[src/rtl/dmem_pkg.sv]
// -----------------------------------------------------------------------------
// dmem_pkg
// Shared definitions for the data-memory arbiter: lane index constants, the
// fault-cause encoding (also consumed by the trap unit) and the default
// memory word-index width.
// -----------------------------------------------------------------------------
package dmem_pkg;

    localparam int DEF_ADDR_W = 10;

    localparam logic LANE0 = 1'b0;
    localparam logic LANE1 = 1'b1;

    typedef enum logic [1:0] {
        FAULT_NONE     = 2'd0,
        FAULT_MISALIGN = 2'd1,
        FAULT_RANGE    = 2'd2
    } fault_e;

    // Classify a byte address: misalignment takes precedence over range.
    function automatic fault_e fault_cause(input logic [31:0] addr, input int addr_w);
        logic [31:0] hi_s;
        hi_s = addr >> (addr_w + 32'sd2);
        if (addr[1:0] != 2'b00) begin
            return FAULT_MISALIGN;
        end else if (hi_s != 32'd0) begin
            return FAULT_RANGE;
        end else begin
            return FAULT_NONE;
        end
    endfunction

endpackage

[src/rtl/dmem_arbiter_if.sv]
// -----------------------------------------------------------------------------
// dmem_arbiter_if
// Bundles the two load/store lane handshakes and the single data-memory port.
//   master : pipeline/memory side (drives requests and mem_rd)
//   slave  : arbiter side (drives grants, responses and the memory controls)
// -----------------------------------------------------------------------------
interface dmem_arbiter_if;
    logic        l0_req;
    logic        l0_we;
    logic [31:0] l0_addr;
    logic [31:0] l0_wdata;
    logic        l0_gnt;
    logic        l0_rvalid;
    logic [31:0] l0_rdata;
    logic        l0_err;

    logic        l1_req;
    logic        l1_we;
    logic [31:0] l1_addr;
    logic [31:0] l1_wdata;
    logic        l1_gnt;
    logic        l1_rvalid;
    logic [31:0] l1_rdata;
    logic        l1_err;

    logic        mem_we;
    logic [31:0] mem_a;
    logic [31:0] mem_wd;
    logic [31:0] mem_rd;

    modport master (
        output l0_req, l0_we, l0_addr, l0_wdata,
        input  l0_gnt, l0_rvalid, l0_rdata, l0_err,
        output l1_req, l1_we, l1_addr, l1_wdata,
        input  l1_gnt, l1_rvalid, l1_rdata, l1_err,
        input  mem_we, mem_a, mem_wd,
        output mem_rd
    );

    modport slave (
        input  l0_req, l0_we, l0_addr, l0_wdata,
        output l0_gnt, l0_rvalid, l0_rdata, l0_err,
        input  l1_req, l1_we, l1_addr, l1_wdata,
        output l1_gnt, l1_rvalid, l1_rdata, l1_err,
        output mem_we, mem_a, mem_wd,
        input  mem_rd
    );
endinterface

[src/rtl/dmem_rr_pick.sv]
// -----------------------------------------------------------------------------
// dmem_rr_pick
// Two-way grant picker with an optional round-robin pointer.
//   clk, rst    : clock, asynchronous active-low reset (forces gnt to 0)
//   req0, req1  : lane requests
//   order_hold  : same-word hazard with a store; lane 0 (older) must win
//   gnt[1:0]    : one-hot grant, bit index = lane index
// The pointer only advances on contested cycles that were not decided by
// the ordering override, so the override never costs lane 1 its turn.
// -----------------------------------------------------------------------------
module dmem_rr_pick
    import dmem_pkg::*;
#(
    parameter int RR_EN = 0
) (
    input  logic       clk,
    input  logic       rst,
    input  logic       req0,
    input  logic       req1,
    input  logic       order_hold,
    output logic [1:0] gnt
);

    logic ptr_r;

    // Combinational one-hot grant selection.
    always_comb begin
        gnt = 2'b00;
        if (!rst) begin
            gnt = 2'b00;
        end else if (req0 && req1) begin
            if (order_hold || (RR_EN == 0) || (ptr_r == LANE0)) begin
                gnt = 2'b01;
            end else begin
                gnt = 2'b10;
            end
        end else if (req0) begin
            gnt = 2'b01;
        end else if (req1) begin
            gnt = 2'b10;
        end else begin
            gnt = 2'b00;
        end
    end

    // Round-robin pointer: toggles after each contested, non-override cycle.
    always_ff @(posedge clk or negedge rst) begin
        if (!rst) begin
            ptr_r <= LANE0;
        end else if ((RR_EN != 0) && req0 && req1 && !order_hold) begin
            ptr_r <= ~ptr_r;
        end else begin
            ptr_r <= ptr_r;
        end
    end

endmodule

[src/rtl/dmem_arbiter.sv]
// -----------------------------------------------------------------------------
// dmem_arbiter
// Shares the single-port word-addressed data memory between the two MEM-stage
// lanes (lane 0 = older instruction). At most one access is granted per
// cycle; the granted access is checked for alignment/range, drives the memory
// port, and receives a registered response one cycle later.
//   clk, rst      : clock, asynchronous active-low reset
//   bus           : lane handshakes and memory port (dmem_arbiter_if.slave)
//   conflict_cnt  : saturating count of cycles in which both lanes requested
// -----------------------------------------------------------------------------
module dmem_arbiter
    import dmem_pkg::*;
#(
    parameter int ADDR_W = DEF_ADDR_W,
    parameter int RR_EN  = 0,
    parameter int CNT_W  = 16
) (
    input  logic               clk,
    input  logic               rst,
    dmem_arbiter_if.slave      bus,
    output logic [CNT_W-1:0]   conflict_cnt
);

    localparam logic [CNT_W-1:0] CNT_MAX = {CNT_W{1'b1}};
    localparam logic [CNT_W-1:0] CNT_ONE = {{(CNT_W-1){1'b0}}, 1'b1};

    logic [1:0]        gnt_s;
    logic              order_hold_s;
    logic              any_gnt_s;
    logic              sel_we_s;
    logic [31:0]       sel_addr_s;
    logic [31:0]       sel_wdata_s;
    fault_e            fault_s;
    logic              err_s;

    logic              l0_rvalid_r, l1_rvalid_r;
    logic              l0_err_r, l1_err_r;
    logic [31:0]       l0_rdata_r, l1_rdata_r;
    logic [CNT_W-1:0]  cnt_r;

    // A store and any other access to the same word must keep program order.
    assign order_hold_s = (bus.l0_addr[ADDR_W+1:2] == bus.l1_addr[ADDR_W+1:2]) &&
                          (bus.l0_we || bus.l1_we);

    dmem_rr_pick #(.RR_EN(RR_EN)) u_pick (
        .clk        (clk),
        .rst        (rst),
        .req0       (bus.l0_req),
        .req1       (bus.l1_req),
        .order_hold (order_hold_s),
        .gnt        (gnt_s)
    );

    // Select the granted lane's request and classify it.
    always_comb begin
        any_gnt_s   = gnt_s[LANE0] || gnt_s[LANE1];
        sel_we_s    = 1'b0;
        sel_addr_s  = 32'd0;
        sel_wdata_s = 32'd0;
        if (gnt_s[LANE1]) begin
            sel_we_s    = bus.l1_we;
            sel_addr_s  = bus.l1_addr;
            sel_wdata_s = bus.l1_wdata;
        end else if (gnt_s[LANE0]) begin
            sel_we_s    = bus.l0_we;
            sel_addr_s  = bus.l0_addr;
            sel_wdata_s = bus.l0_wdata;
        end else begin
            sel_we_s    = 1'b0;
            sel_addr_s  = 32'd0;
            sel_wdata_s = 32'd0;
        end
        fault_s = fault_cause(sel_addr_s, ADDR_W);
        err_s   = any_gnt_s && (fault_s != FAULT_NONE);
    end

    // Memory port is idle (all zero) whenever nothing is granted.
    assign bus.mem_a  = {{(32-ADDR_W){1'b0}}, sel_addr_s[ADDR_W+1:2]};
    assign bus.mem_wd = sel_wdata_s;
    assign bus.mem_we = any_gnt_s && sel_we_s && !err_s;

    assign bus.l0_gnt = gnt_s[LANE0];
    assign bus.l1_gnt = gnt_s[LANE1];

    // One-cycle response registers and the saturating conflict counter.
    always_ff @(posedge clk or negedge rst) begin
        if (!rst) begin
            l0_rvalid_r <= 1'b0;
            l1_rvalid_r <= 1'b0;
            l0_err_r    <= 1'b0;
            l1_err_r    <= 1'b0;
            l0_rdata_r  <= 32'd0;
            l1_rdata_r  <= 32'd0;
            cnt_r       <= {CNT_W{1'b0}};
        end else begin
            l0_rvalid_r <= gnt_s[LANE0];
            l1_rvalid_r <= gnt_s[LANE1];
            l0_err_r    <= gnt_s[LANE0] && err_s;
            l1_err_r    <= gnt_s[LANE1] && err_s;
            l0_rdata_r  <= (gnt_s[LANE0] && !sel_we_s && !err_s) ? bus.mem_rd : 32'd0;
            l1_rdata_r  <= (gnt_s[LANE1] && !sel_we_s && !err_s) ? bus.mem_rd : 32'd0;
            if (bus.l0_req && bus.l1_req && (cnt_r != CNT_MAX)) begin
                cnt_r <= cnt_r + CNT_ONE;
            end else begin
                cnt_r <= cnt_r;
            end
        end
    end

    assign bus.l0_rvalid = l0_rvalid_r;
    assign bus.l1_rvalid = l1_rvalid_r;
    assign bus.l0_err    = l0_err_r;
    assign bus.l1_err    = l1_err_r;
    assign bus.l0_rdata  = l0_rdata_r;
    assign bus.l1_rdata  = l1_rdata_r;
    assign conflict_cnt  = cnt_r;

endmodule

[src/flat_wrapper.sv]
// flat-port wrapper written by rule: the top's interface ports become plain ports
module dmem_arbiter_flat import dmem_pkg::*;
#(
    parameter int ADDR_W = DEF_ADDR_W,
    parameter int RR_EN  = 0,
    parameter int CNT_W  = 16
)
  (clk, rst, conflict_cnt, bus_l0_req, bus_l0_we, bus_l0_addr, bus_l0_wdata, bus_l0_gnt, bus_l0_rvalid, bus_l0_rdata, bus_l0_err, bus_l1_req, bus_l1_we, bus_l1_addr, bus_l1_wdata, bus_l1_gnt, bus_l1_rvalid, bus_l1_rdata, bus_l1_err, bus_mem_we, bus_mem_a, bus_mem_wd, bus_mem_rd);
  dmem_arbiter_if bus_i ();
  input  logic clk;
  input  logic rst;
  output logic [CNT_W-1:0] conflict_cnt;
  input wire logic [$bits(bus_i.l0_req)-1:0] bus_l0_req;
  input wire logic [$bits(bus_i.l0_we)-1:0] bus_l0_we;
  input wire logic [$bits(bus_i.l0_addr)-1:0] bus_l0_addr;
  input wire logic [$bits(bus_i.l0_wdata)-1:0] bus_l0_wdata;
  output wire logic [$bits(bus_i.l0_gnt)-1:0] bus_l0_gnt;
  output wire logic [$bits(bus_i.l0_rvalid)-1:0] bus_l0_rvalid;
  output wire logic [$bits(bus_i.l0_rdata)-1:0] bus_l0_rdata;
  output wire logic [$bits(bus_i.l0_err)-1:0] bus_l0_err;
  input wire logic [$bits(bus_i.l1_req)-1:0] bus_l1_req;
  input wire logic [$bits(bus_i.l1_we)-1:0] bus_l1_we;
  input wire logic [$bits(bus_i.l1_addr)-1:0] bus_l1_addr;
  input wire logic [$bits(bus_i.l1_wdata)-1:0] bus_l1_wdata;
  output wire logic [$bits(bus_i.l1_gnt)-1:0] bus_l1_gnt;
  output wire logic [$bits(bus_i.l1_rvalid)-1:0] bus_l1_rvalid;
  output wire logic [$bits(bus_i.l1_rdata)-1:0] bus_l1_rdata;
  output wire logic [$bits(bus_i.l1_err)-1:0] bus_l1_err;
  output wire logic [$bits(bus_i.mem_we)-1:0] bus_mem_we;
  output wire logic [$bits(bus_i.mem_a)-1:0] bus_mem_a;
  output wire logic [$bits(bus_i.mem_wd)-1:0] bus_mem_wd;
  input wire logic [$bits(bus_i.mem_rd)-1:0] bus_mem_rd;
  assign bus_i.l0_req = bus_l0_req;
  assign bus_i.l0_we = bus_l0_we;
  assign bus_i.l0_addr = bus_l0_addr;
  assign bus_i.l0_wdata = bus_l0_wdata;
  assign bus_l0_gnt = bus_i.l0_gnt;
  assign bus_l0_rvalid = bus_i.l0_rvalid;
  assign bus_l0_rdata = bus_i.l0_rdata;
  assign bus_l0_err = bus_i.l0_err;
  assign bus_i.l1_req = bus_l1_req;
  assign bus_i.l1_we = bus_l1_we;
  assign bus_i.l1_addr = bus_l1_addr;
  assign bus_i.l1_wdata = bus_l1_wdata;
  assign bus_l1_gnt = bus_i.l1_gnt;
  assign bus_l1_rvalid = bus_i.l1_rvalid;
  assign bus_l1_rdata = bus_i.l1_rdata;
  assign bus_l1_err = bus_i.l1_err;
  assign bus_mem_we = bus_i.mem_we;
  assign bus_mem_a = bus_i.mem_a;
  assign bus_mem_wd = bus_i.mem_wd;
  assign bus_i.mem_rd = bus_mem_rd;
  dmem_arbiter #(.ADDR_W(ADDR_W), .RR_EN(RR_EN), .CNT_W(CNT_W)) u_core (.clk(clk), .rst(rst), .bus(bus_i), .conflict_cnt(conflict_cnt));
endmodule
[config.mk]
export PLATFORM = asap7
export DESIGN_NAME = dmem_arbiter_flat
export DESIGN_NICKNAME = d
export VERILOG_FILES = /design/src/rtl/dmem_pkg.sv /design/src/rtl/dmem_arbiter_if.sv /design/src/rtl/dmem_rr_pick.sv /design/src/rtl/dmem_arbiter.sv /design/src/flat_wrapper.sv
export SDC_FILE = /design/constraint.sdc
export NUM_CORES = 1
export LEC_CHECK = 0
export ABC_AREA = 1
export BUFFER_PORTS_ARGS = -buffer_cell BUFx2_ASAP7_75t_R
export CAP_MARGIN = 30
export CORE_MARGIN = 1.5
export CORE_UTILIZATION = 35
export CORNER = BC
export DETAILED_ROUTE_END_ITERATION = 16
export PLACE_DENSITY = 0.71
export SYNTH_ARGS = -nofsm -noshare
export SYNTH_HDL_FRONTEND = slang
export SYNTH_SLANG_ARGS = --single-unit
[constraint.sdc]
# times in ps, capacitances in fF
create_clock -name clk -period 225 [get_ports clk]
set_input_delay 33.75 -clock clk [delete_from_list [all_inputs] [get_ports clk]]
set_output_delay 33.75 -clock clk [all_outputs]
set_load 2 [all_outputs]
Word-level counts from Yosys, hierarchy flattened
Cells that the tools add are included.
W data, S select, Z words.
{"block": "word_totals", "register_bits": 84, "elab_cells": 40}
{"block": "op_classes", "addsub": 1, "n_eq_ne": 1, "mux": 14, "n_reduce_logical": 17}
{"operator": "$mux W32", "count": 6}
{"operator": "$reduce_bool A32 Y1", "count": 1}
{"operator": "$add A16 B1 Y16 const B", "count": 1}
{"operator": "$ne A16 B16 Y1 const B", "count": 1}
{"operator": "$mux W2", "count": 6}
{"operator": "$logic_and A1 B1 Y1", "count": 11}
{"operator": "$reduce_bool A2 Y1", "count": 2}
{"operator": "$logic_not A1 Y1", "count": 2}
{"operator": "$mux W1", "count": 2}
{"operator": "$logic_or A1 B1 Y1", "count": 1}

Logic depth before layout (Yosys ltp)
Gate-level depths: netlist of the first run.
{"block": "depth", "depth_word": 14, "ltp_mapped": 10}

Cells and area by module
Synthesis of the first run repeated with hierarchy kept, for this count alone.
{"block": "hier_totals", "cells_unflattened": 521, "hier_area_um2": 78.120}
{"module": "dmem_arbiter", "instances": 1, "cells_per_inst": 518, "area_each_um2": 77.741, "seq_area_each_um2": 31.843}
{"module": "dmem_rr_pick", "instances": 1, "cells_per_inst": 3, "area_each_um2": 0.379, "seq_area_each_um2": 0.000}

Worst setup path after synthesis of the first run
No wires, ideal clock.
{"block": "synth_path", "path_type": "input port to output port", "startpoint": "input port bus_l0_req", "endpoint": "output port bus_mem_we", "arrival_time_ps": 161.8, "t_required_ps": 191.2, "path_slack_ps": 29.5, "cell_stages": 9, "path_cell_list": "BUFx6f > INVx2 > AND3x1 > BUFx6f > OAI21x1 > NAND2x2 > BUFx12f > BUFx12f > NOR2x1"}
{"block": "synth_between", "elab_chain_cells": 12, "word_cells_on_any_way": 18, "classes_between": "mux (9); reduce/logical (9)"}
{"element": "start: declaration", "line_no": "flat_wrapper.sv:13", "source": "input wire logic [$bits(bus_i.l0_req)-1:0] bus_l0_req;"}
{"element": "$mux W2 / $logic_and A1 B1 Y1 (equally long branches)", "line_no": "dmem_rr_pick.sv:37, dmem_rr_pick.sv:31"}
{"element": "$mux W2 *", "line_no": "dmem_rr_pick.sv:31", "source": "end else if (req0 && req1) begin"}
{"element": "$mux W2 *", "line_no": "dmem_rr_pick.sv:29", "source": "if (!rst) begin"}
{"element": "$mux W32", "line_no": "dmem_arbiter.sv:64", "source": "end else if (gnt_s[LANE0]) begin"}
{"element": "$mux W32", "line_no": "dmem_arbiter.sv:60", "source": "if (gnt_s[LANE1]) begin"}
{"element": "$reduce_bool A32 Y1", "line_no": "dmem_pkg.sv:26", "source": "end else if (hi_s != 32'd0) begin"}
{"element": "$mux W2", "line_no": "dmem_pkg.sv:26"}
{"element": "$mux W2", "line_no": "dmem_pkg.sv:24", "source": "if (addr[1:0] != 2'b00) begin"}
{"element": "$reduce_bool A2 Y1", "line_no": "dmem_arbiter.sv:74", "source": "err_s = any_gnt_s && (fault_s != FAULT_NONE);"}
{"element": "$logic_and A1 B1 Y1", "line_no": "dmem_arbiter.sv:74"}
{"element": "$logic_not A1 Y1", "line_no": "dmem_arbiter.sv:80", "source": "assign bus.mem_we = any_gnt_s && sel_we_s && !err_s;"}
{"element": "$logic_and A1 B1 Y1 *", "line_no": "dmem_arbiter.sv:80"}
{"element": "end: declaration", "line_no": "flat_wrapper.sv:29", "source": "output wire logic [$bits(bus_i.mem_we)-1:0] bus_mem_we;"}
Every way passes the cells marked *; elsewhere a longest branch is shown, timed or not.

Worst setup path after layout of the first run
{"block": "layout_path", "startpoint": "register u_core.cnt_r[3], in the netlist u_core.conflict_cnt[3]", "endpoint": "register u_core.cnt_r[2], in the netlist u_core.conflict_cnt[2]"}
{"block": "layout_between", "elab_chain_cells": 2}
{"element": "start: declaration", "line_no": "dmem_arbiter.sv:39", "source": "logic [CNT_W-1:0] cnt_r;"}
{"element": "start signal: assignment", "line_no": "dmem_arbiter.sv:94", "source": "cnt_r <= {CNT_W{1'b0}};"}
{"element": "start signal: assignment", "line_no": "dmem_arbiter.sv:103", "source": "cnt_r <= cnt_r + CNT_ONE;"}
{"element": "start signal: assignment", "line_no": "dmem_arbiter.sv:105", "source": "cnt_r <= cnt_r;"}
{"element": "$ne A16 B16 Y1", "line_no": "dmem_arbiter.sv:102", "source": "if (bus.l0_req && bus.l1_req && (cnt_r != CNT_MAX)) begin"}
{"element": "$logic_and A1 B1 Y1", "line_no": "dmem_arbiter.sv:102"}
No other way between the ends.
A chain may end at the register's enable or synchronous reset.

==> metrics.cfg, run 1 <==
[global_routing]
gr-total-overflow = 0
grt_use_total_pct = 8.27
grt_pass1_wl_mm = 3.29
grt_pass1_vias = 5891
grt_max_degree = 62

[floorplan]
coreArea_um2 = 209
fp.dieH_um = 17.7
start_util_pct = 36.1
io_pins = 317
die_x_um = 17.7
num_rows = 53
die_area_um2 = 313

[cts]
cts-hold-fix-buffers = 0
ctsHtreeMaxLevel = 3
cts_buffer_depth = 2
cts_tree = done
cts_setup_buffers = 0
cts-root-buf = BUFx4
clk_latency_ps = 48
cts_buffers = 9
cts.sinks = 84
ctsResizeCount = 0
clk_pin_slew_ps = 22

[sta]
min_period_ps = 203
timing_hold_violations_final = 0
finalMaxSlewViolations = 0
fin_tns_setup_ps = 0
rsz0062_at_grt = no
finalCritPeriodShare_pct = 90.4
fin_skew_ps = 3.20
setup_viol_count_final = 0
hold_slack_ps = 3.48
setup_ws_ps = 21.6
fmax_mhz = 4920
max_slew_margin_pct = 73.6
worst_pin_slew_ps = 84.6

[routing]
drc_errors = 0
first_iter_violations = 153
vias = 5750
viasPerCell = 5.72
drt_pass1_iterations = 4
post_drt_wl_per_cell_um = 2.15
ant_nets = 0
routed_wl_mm = 2.16

[worst_setup_path]
critPathMaxFanout = 6
critPathMostFrequentCell = NAND2x1
end_kind = flop
max_stage_delay_ps = 52
crit_path_start_kind = flop
crit_arrival_ps = 238
rr_startpoint = u_core.conflict_cnt[3]
required_ps = 260
critPathLaunch = u_core.conflict_cnt[3]
path_cells = NOR3x1 > NAND3x2 > NOR3x2 > AOI21x1 > BUFx3 > NAND2x1 > NAND2x1
crit_type = reg2reg
critical-path-slowest-cell = DFFASRHQNx1

[cells_and_area]
drive_gt1_share_pct = 44.0
post-route-util_pct = 50.4
area_growth_syn_to_layout_pct = 39.6
diodes = 0
design_area_um2 = 106
final_cell_count_no_fill = 1006
layout.nets = 1061

[worst_hold_path]
hold_start = bus_mem_rd[31]
hp-class = in2reg

[power]
power.total_mw = 1.20
irDropWorstVdd_mv = 3.21
powerDensity_nw_per_um2 = 11400
p_leak_nw = 46.4

[placement]
hpwl_mm = 1.88
post_dp_cell_area_um2 = 104
gp_congestion = 0.645
io_buffers = 294
dpl_worst_slack_ps = 26.4
place_inst = 990

[yosys]
ys_seq_area_share_pct = 42.1
ys_ff_latch = 84
netlist.area_leader.share_pct = 42.1
synthTopCellsByArea = DFFASRHQNx1, NOR3x2, NOR3x1
syn-cell-area_um2 = 75.6
syn_inst = 503
synth_top_area_cell = DFFASRHQNx1
ys_warn_count = 1
syn_avg_cell_area_um2 = 0.150
synth.distinct_cells = 29

[job]
cap_violations = 0

[run_status]
status = completed

## power by group
part / internal, mW / leakage [nW] / switching (mW)
sequential: 0.383 / 8.68 / 0.0280
clock: 0.150 / 1.37 / 0.213
combinational: 0.187 / 36.4 / 0.239
## synth_stat cells
cell and n:
BUFx2 36, AOI21x1 10, BUFx4f 1, AO32x1 42
BUFx12f 5, XOR2x2 6, NOR3x2 32, OR3x1 1
TIEHIx1 1, NOR2x1 40, AND2x2 6, OAI21x1 9
AND3x1 7, INVx2 3, INVx1 133, NOR3x1 38
AOI211x1 1, OR4x1 1, NAND2x1 27, TIELOx1 1
DFFASRHQNx1 84, AOI22x1 1, AO21x1 1, BUFx5 1
NAND3x2 1, NAND3x1 3, BUFx6f 7, NAND2x2 3
BUFx3 2
## cell type report
type	count	area (um2)
clock buffers	11	1.22
tie cells	106	4.64
flip-flops and latches	84	31.8
inverters	136	5.99
clock inverters	5	0.729
fillers	1085	104
repair buffers	329	25.7
multi-input cells	229	32.3
well taps	106	3.09
## metal layers
layer	wire length (um)	up-vias	share of wire (%)	GRT usage, %
M2	663	2926	31	14.7
M4	391	136	18	7.24
M5	139	0	6.4	3.64
M1	-	2202	-	-
M3	963	486	45	15.5
M7	0	-	0	0
M6	0	0	0	0
## state kept, by name, summed over array words and instances, names as in the netlist
register and count:
u_core.bus.l1_err 1, u_core.conflict_cnt 16, u_core.bus.l0_err 1, u_core.bus.l1_rvalid 1, u_core.bus.l1_rdata 32, u_core.bus.l0_rdata 32
u_core.bus.l0_rvalid 1
## path summary, 6_finish.rpt
check | depth (start not counted) | slack, ps | end
max in group asynchronous | 4 | 132 | u_core.bus.l0_rdata[29]
worst min-delay path | 3 | 3 | u_core.bus.l1_rdata[31]
worst max register to register | 7 | 22 | u_core.conflict_cnt[2]
min in group asynchronous | 2 | 4 | u_core.bus.l0_rvalid
worst max-delay path | 7 | 22 | u_core.conflict_cnt[2]
worst min register to register | 1 | 44 | u_core.conflict_cnt[14]
## placed cells by master (no fill, tap or decap), types with 6 or more instances in the layout
| cell type | instances |
|---|---|
| BUFx2 | 295 |
| INVx1 | 133 |
| DFFASRHQNx1 | 84 |
| TIEHIx1 | 84 |
| AO32x1 | 42 |
| NOR2x1 | 40 |
| NOR3x1 | 38 |
| NOR3x2 | 32 |
| NAND2x1 | 27 |
| TIELOx1 | 22 |
| BUFx3 | 17 |
| BUFx6f | 17 |
| AOI21x1 | 10 |
| OAI21x1 | 9 |
| BUFx4 | 9 |
| AND3x1 | 7 |
| AND2x2 | 6 |
| XOR2x2 | 6 |
## worst max-delay path, delay by kind of cell, from the launching register on
| kind | cells | cell delay, ps |
|---|---|---|
| buf+inv | 1 | 21 |
| flops | 1 | 52 |
| simple gates | 5 | 89 |
| compound gates | 1 | 26 |
## kinds of logic after synthesis
| kind of cell | share of synthesized area (%) |
|---|---|
| other cells | 0.116 |
| simple gates | 31.5 |
| xor+xnor | 1.27 |
| flops | 42.1 |
| compound gates | 9.95 |
| buf+inv | 15.0 |
Note: power is estimated with default switching activity, not from simulation.
==> run 2: changes to the inputs <==
Settings changed: RECOVER_POWER from default to 100.
==> run 2 against run 1 <==
Register-to-register slack got worse by 6 ps. First-iteration DRC count shrank 2.6%. Sequential power about the same. Critical path depth did not move. Power fell by 0.95%. Combinational power down 3%. Via count grew 0.24%. Cell count unchanged. Clock skew decreased by 0.073 ps. Utilization shrank 0.72 points. Critical endpoint unchanged. Largest cell class unchanged.
==> metrics.cfg, run 2 (synthesis gave the netlist of run 1 again) <==
[cts]
cts_buffers = 9
cts-hold-fix-buffers = 0
cts.sinks = 84
cts_buffer_depth = 2
cts_tree = done
clk_pin_slew_ps = 23
clk_latency_ps = 48
cts_setup_buffers = 0
cts-root-buf = BUFx4
ctsHtreeMaxLevel = 3
ctsResizeCount = 0

[routing]
routed_wl_mm = 2.16
drc_errors = 0
ant_nets = 0
drt_pass1_iterations = 4
vias = 5764
post_drt_wl_per_cell_um = 2.15
first_iter_violations = 149
viasPerCell = 5.73

[power]
powerDensity_nw_per_um2 = 11400
irDropWorstVdd_mv = 3.19
p_sw_share_pct = 40.4
p_leak_nw = 44.8
combPwrFrac_pct = 34.7
p_seq_share_pct = 34.6
power.switching_uw = 479
clkPwrFrac_pct = 30.7
power.internal_uw = 709
power.total_mw = 1.19

[cells_and_area]
multi_input_area_um2 = 32.0
diodes = 0
fill_cells = 1094
drive_gt1_share_pct = 43.6
final_cell_mix = BUFx2, INVx1, DFFASRHQNx1, TIEHIx1, AO32x1
area_growth_syn_to_layout_pct = 37.6
final_common_cell = BUFx2
layout.nets = 1061
regArea_um2 = 31.8

[placement]
io_buffers = 294
gp_congestion = 0.645
hpwl_mm = 1.88

[worst_setup_path]
end_kind = flop
critPathMaxFanout = 6
crit_arrival_ps = 244
crit_type = reg2reg
crit_path_start_kind = flop
reg2regPathDepth = 7
required_ps = 260
r2r_end = u_core.conflict_cnt[2]
rr_startpoint = u_core.conflict_cnt[3]
r2r_slack_ps = 15

[sta]
fmax_mhz = 4770
rsz0062_at_grt = no
fin_tns_setup_ps = 0
setup_viol_count_final = 0
timing_hold_violations_final = 0
worst_pin_slew_ps = 214
max_slew_margin_pct = 33.1
finalCritPeriodShare_pct = 93.2
fin_skew_ps = 3.12
min_period_ps = 210
finalMaxSlewViolations = 0

[floorplan]
num_rows = 53
io_pins = 317
die_x_um = 17.7
fp.dieH_um = 17.7
start_util_pct = 36.1
coreArea_um2 = 209
die_area_um2 = 313

[job]
cap_violations = 0

[global_routing]
use_m3_pct = 15.5
gr-usage-m2_pct = 14.7
grt_pass1_vias = 5891
top_usage_layer = M3
gr-total-overflow = 0
grt_use_total_pct = 8.27
use_m4_pct = 7.24
grt_max_degree = 62
grt_pass1_wl_mm = 3.29

[worst_hold_path]
holdPathEnd = u_core.bus.l1_rdata[31]
worstHoldPathCells = 3
hp-class = in2reg
hold_start = bus_mem_rd[31]

[run_status]
status = completed

[run 2: cell count changes in the layout (fill, tap and decap cells not counted), moves of 2 or more]
cell,delta
BUFx2,+20
BUFx3,-8
BUFx6f,-11
NOR3x1,+2
NOR3x2,-2
[run 2: per-layer routing]
metal,wire (um),vias to the layer above
M7,0,-
M6,0,0
M5,142,0
M4,389,139
M3,962,484
M2,668,2937
M1,-,2204
[run 2: layout make-up]
| cell class | instances | area share, % |
|---|---|---|
| tap | 106 | 2.97 |
| clock buffer | 11 | 1.18 |
| multi-input combinational | 229 | 30.7 |
| sequential | 84 | 30.6 |
| timing repair buffer | 329 | 23.6 |
| inverter | 136 | 5.75 |
| tie | 106 | 4.46 |
| clock inverter | 5 | 0.701 |
[run 2: how the worst max path moves through the flow]
stage | to | cells after the start | slack, ps | startpoint
2_1_floorplan | bus_mem_we | 9 | 29 | bus_l0_req
3_5_place_dp | u_core.conflict_cnt[2] | 7 | 26 | u_core.conflict_cnt[3]
4_1_cts | u_core.conflict_cnt[2] | 7 | 21 | u_core.conflict_cnt[3]
5_1_grt | u_core.conflict_cnt[2] | 7 | 8 | u_core.conflict_cnt[3]
6_report | u_core.conflict_cnt[2] | 7 | 15 | u_core.conflict_cnt[3]
3_3_place_gp | bus_mem_wd[29] | 5 | 27 | rst
[run 2: critical path: stages (launching register included)]
cell and delay (ps):
DFFASRHQNx1 52, NOR3x1 26, NAND3x2 25, NOR3x1 26, AOI21x1 28, BUFx3 21
NAND2x1 7, NAND2x1 8
[run 2: metrics by stage]
| step | cell area [um2] | cells | hold WS (ps) | utilization [%] | setup WS, ps |
|---|---|---|---|---|---|
| 6_report | 104 | 1006 | 3.72 | 49.7 | 15.3 |
| 5_1_grt | 104 | 1006 | 1.51 | 49.7 | 8.16 |
| 4_1_cts | 106 | 1006 | 1.62 | 50.4 | 21.5 |
| 3_5_place_dp | 104 | 990 | 44.4 | 49.5 | 26.4 |
| 3_3_place_gp | 103 | 989 | 44.8 | 49.3 | 27.2 |
| 2_1_floorplan | 80.1 | 607 | 16.8 | - | 29.5 |
[run 2: power groups by stage]
stage	logic, mW	registers (mW)	clock network [mW]
6_report	0.412	0.411	0.364
5_1_grt	0.432	0.413	0.386
4_1_cts	0.428	0.411	0.370
3_5_place_dp	0.427	0.423	0
3_3_place_gp	0.423	0.422	0
2_1_floorplan	0.278	0.420	0
==> run 3: changes to the inputs <==
--- a/config.mk
+++ b/config.mk
@@ -9,4 +9,5 @@
 export BUFFER_PORTS_ARGS = -buffer_cell BUFx2_ASAP7_75t_R
 export CAP_MARGIN = 30
+export CORE_ASPECT_RATIO = 2
 export CORE_MARGIN = 1.5
 export CORE_UTILIZATION = 35
==> constraint.sdc (replaced) <==
# times in ps, capacitances in fF
create_clock -name clk -period 225 [get_ports clk]
set_input_delay 45 -clock clk [delete_from_list [all_inputs] [get_ports clk]]
set_output_delay 45 -clock clk [all_outputs]
set_load 2 [all_outputs]
==> run 3 against run 2 <==
Via count is 1.5% lower. Clock skew decreased by 0.22 ps. Clock-buffer cell count is 1 lower. Setup slack got worse by 5.7 ps. Worst hold slack improved by 8.0 ps. Sequential share of layout area decreased by 0.12 points. Cell area rose by 0.41%. Power decreased by 2.7%. Sequential power barely moved. Clock power shrank 7.4%. Global-route usage is 0.40 points lower. Critical path type is now in2out. Wire length is 4.7% lower.
==> metrics.cfg, run 3 (synthesis gave the netlist of run 1 again) <==
[global_routing]
grt_use_total_pct = 7.87
grt_pass1_wl_mm = 3.11
gr-total-overflow = 0
grt_pass1_vias = 5844
grt_max_degree = 56

[floorplan]
io_pins = 317
num_rows = 76
die_area_um2 = 319
coreArea_um2 = 213
start_util_pct = 35.5
die_x_um = 13.4
fp.dieH_um = 23.8

[worst_setup_path]
r2r_end = u_core.conflict_cnt[6]
critPathMaxFanout = 40
required_ps = 180
critical-path-slowest-cell = AND3x2
rr_startpoint = u_core.conflict_cnt[0]
end_kind = output port
crit_arrival_ps = 170
critPathTopFamily = buffers and inverters
crit_type = in2out
r2r_slack_ps = 11
critPathBufInv = 4
path_cells = BUFx2 > INVx1 > AND3x2 > BUFx6f > AO32x1 > BUFx2
crit_path_start_kind = input port
critPathMostFrequentCell = BUFx2
max_stage_delay_ps = 30
reg2regPathDepth = 6

[routing]
viasPerCell = 5.43
routed-wl-m3_mm = 1.01
routed_wl_mm = 2.06
drt_pass1_iterations = 4
wl_m2_um = 539
ant_nets = 0
first_iter_violations = 116
vias = 5678
drc_errors = 0
m4_wirelength_um = 338
post_drt_wl_per_cell_um = 1.97

[placement]
post_dp_cell_area_um2 = 104
io_buffers = 294
hpwl_mm = 1.79
gp_congestion = 0.563

[cts]
clk_latency_ps = 50
cts_setup_buffers = 0
cts_tree = done
cts-root-buf = BUFx4
cts_buffer_depth = 2
ctsHtreeMaxLevel = 3
cts_buffers = 9
cts.sinks = 84
clk_pin_slew_ps = 21

[cells_and_area]
area_growth_syn_to_layout_pct = 38.2
diodes = 0
drive_gt1_share_pct = 43.1
final_common_cell = BUFx2
final_cell_mix = BUFx2, INVx1, DFFASRHQNx1, TIEHIx1, AO32x1
design_area_um2 = 104
layout.nets = 1055

[worst_hold_path]
holdPathEnd = u_core.bus.l0_rdata[31]
hp-class = in2reg
hold_start = bus_mem_rd[31]
worstHoldPathCells = 3

[sta]
fmax_mhz = 4640
setup_viol_count_final = 0
rsz0062_at_grt = no
fin_skew_ps = 2.91
min_period_ps = 215
timing_hold_violations_final = 0
finalMaxSlewViolations = 0
worst_pin_slew_ps = 204
finalCritPeriodShare_pct = 95.7
fin_tns_setup_ps = 0
max_slew_margin_pct = 36.3

[power]
irDropWorstVdd_mv = 6.11
power.total_mw = 1.16
powerDensity_nw_per_um2 = 11100
p_leak_nw = 43.8

[job]
cap_violations = 0

[run_status]
status = completed

run 3: timing repair:
action	in CTS	in global routing
hold buffers	0	0
endpoints found under the hold margin	0	0
endpoints found under the setup margin	0	19
resized for setup	0	1
run 3: worst max path at each step:
stage	slack, ps	endpoint	startpoint	cells after the start
finish	10	bus_mem_wd[24]	bus_l0_req	6
global route	4	u_core.conflict_cnt[5]	u_core.conflict_cnt[0]	7
CTS	5	bus_mem_wd[29]	bus_l0_req	6
detailed placement	6	bus_mem_wd[29]	bus_l0_req	6
global placement	8	bus_mem_wd[27]	bus_l0_req	6
floorplan	7	bus_mem_we	bus_l0_req	9
run 3: layout make-up:
class / count / area, um2
clock buffers: 10 / 0.991
well taps: 152 / 4.43
repair buffers: 323 / 24.1
multi-input cells: 229 / 31.9
clock inverters: 6 / 0.569
fillers: 1091 / 108
flip-flops and latches: 84 / 31.8
inverters: 136 / 5.96
tie cells: 106 / 4.64
run 3: where the power goes:
group / leakage (nW) / switching, mW / internal (mW)
combinational: 33.9 / 0.232 / 0.174
sequential: 8.68 / 0.0294 / 0.383
clock: 1.17 / 0.216 / 0.121
total: 43.8 / 0.478 / 0.678
run 3: through the flow:
step	worst slack, ps	util [%]	std cells	hold WS [ps]
after floorplan	6.99	-	607	28.1
after global placement	7.95	49.0	1030	44.1
after detailed placement	5.76	49.0	1030	44.2
after CTS	5.46	49.7	1046	9.47
after global routing	3.54	49.1	1046	8.84
final	9.59	49.1	1046	11.8
run 3: routing by layer:
| metal | part of all wire, % | global-route usage, % | vias up |
|---|---|---|---|
| M4 | 16 | 6.34 | 144 |
| M5 | 8.5 | 4.01 | 0 |
| M3 | 49 | 16.3 | 463 |
| M6 | 0 | 0 | 0 |
| M7 | 0 | 0 | - |
| M2 | 26 | 12.1 | 2879 |
| M1 | - | - | 2192 |
run 3: worst reg2reg max path, stage by stage (launching register included):
cell and delay, ps:
DFFASRHQNx1 58, NOR3x1 22, NAND3x1 36, NOR2x1 24, NAND3x1 33, NAND2x1 17
AOI21x1 11
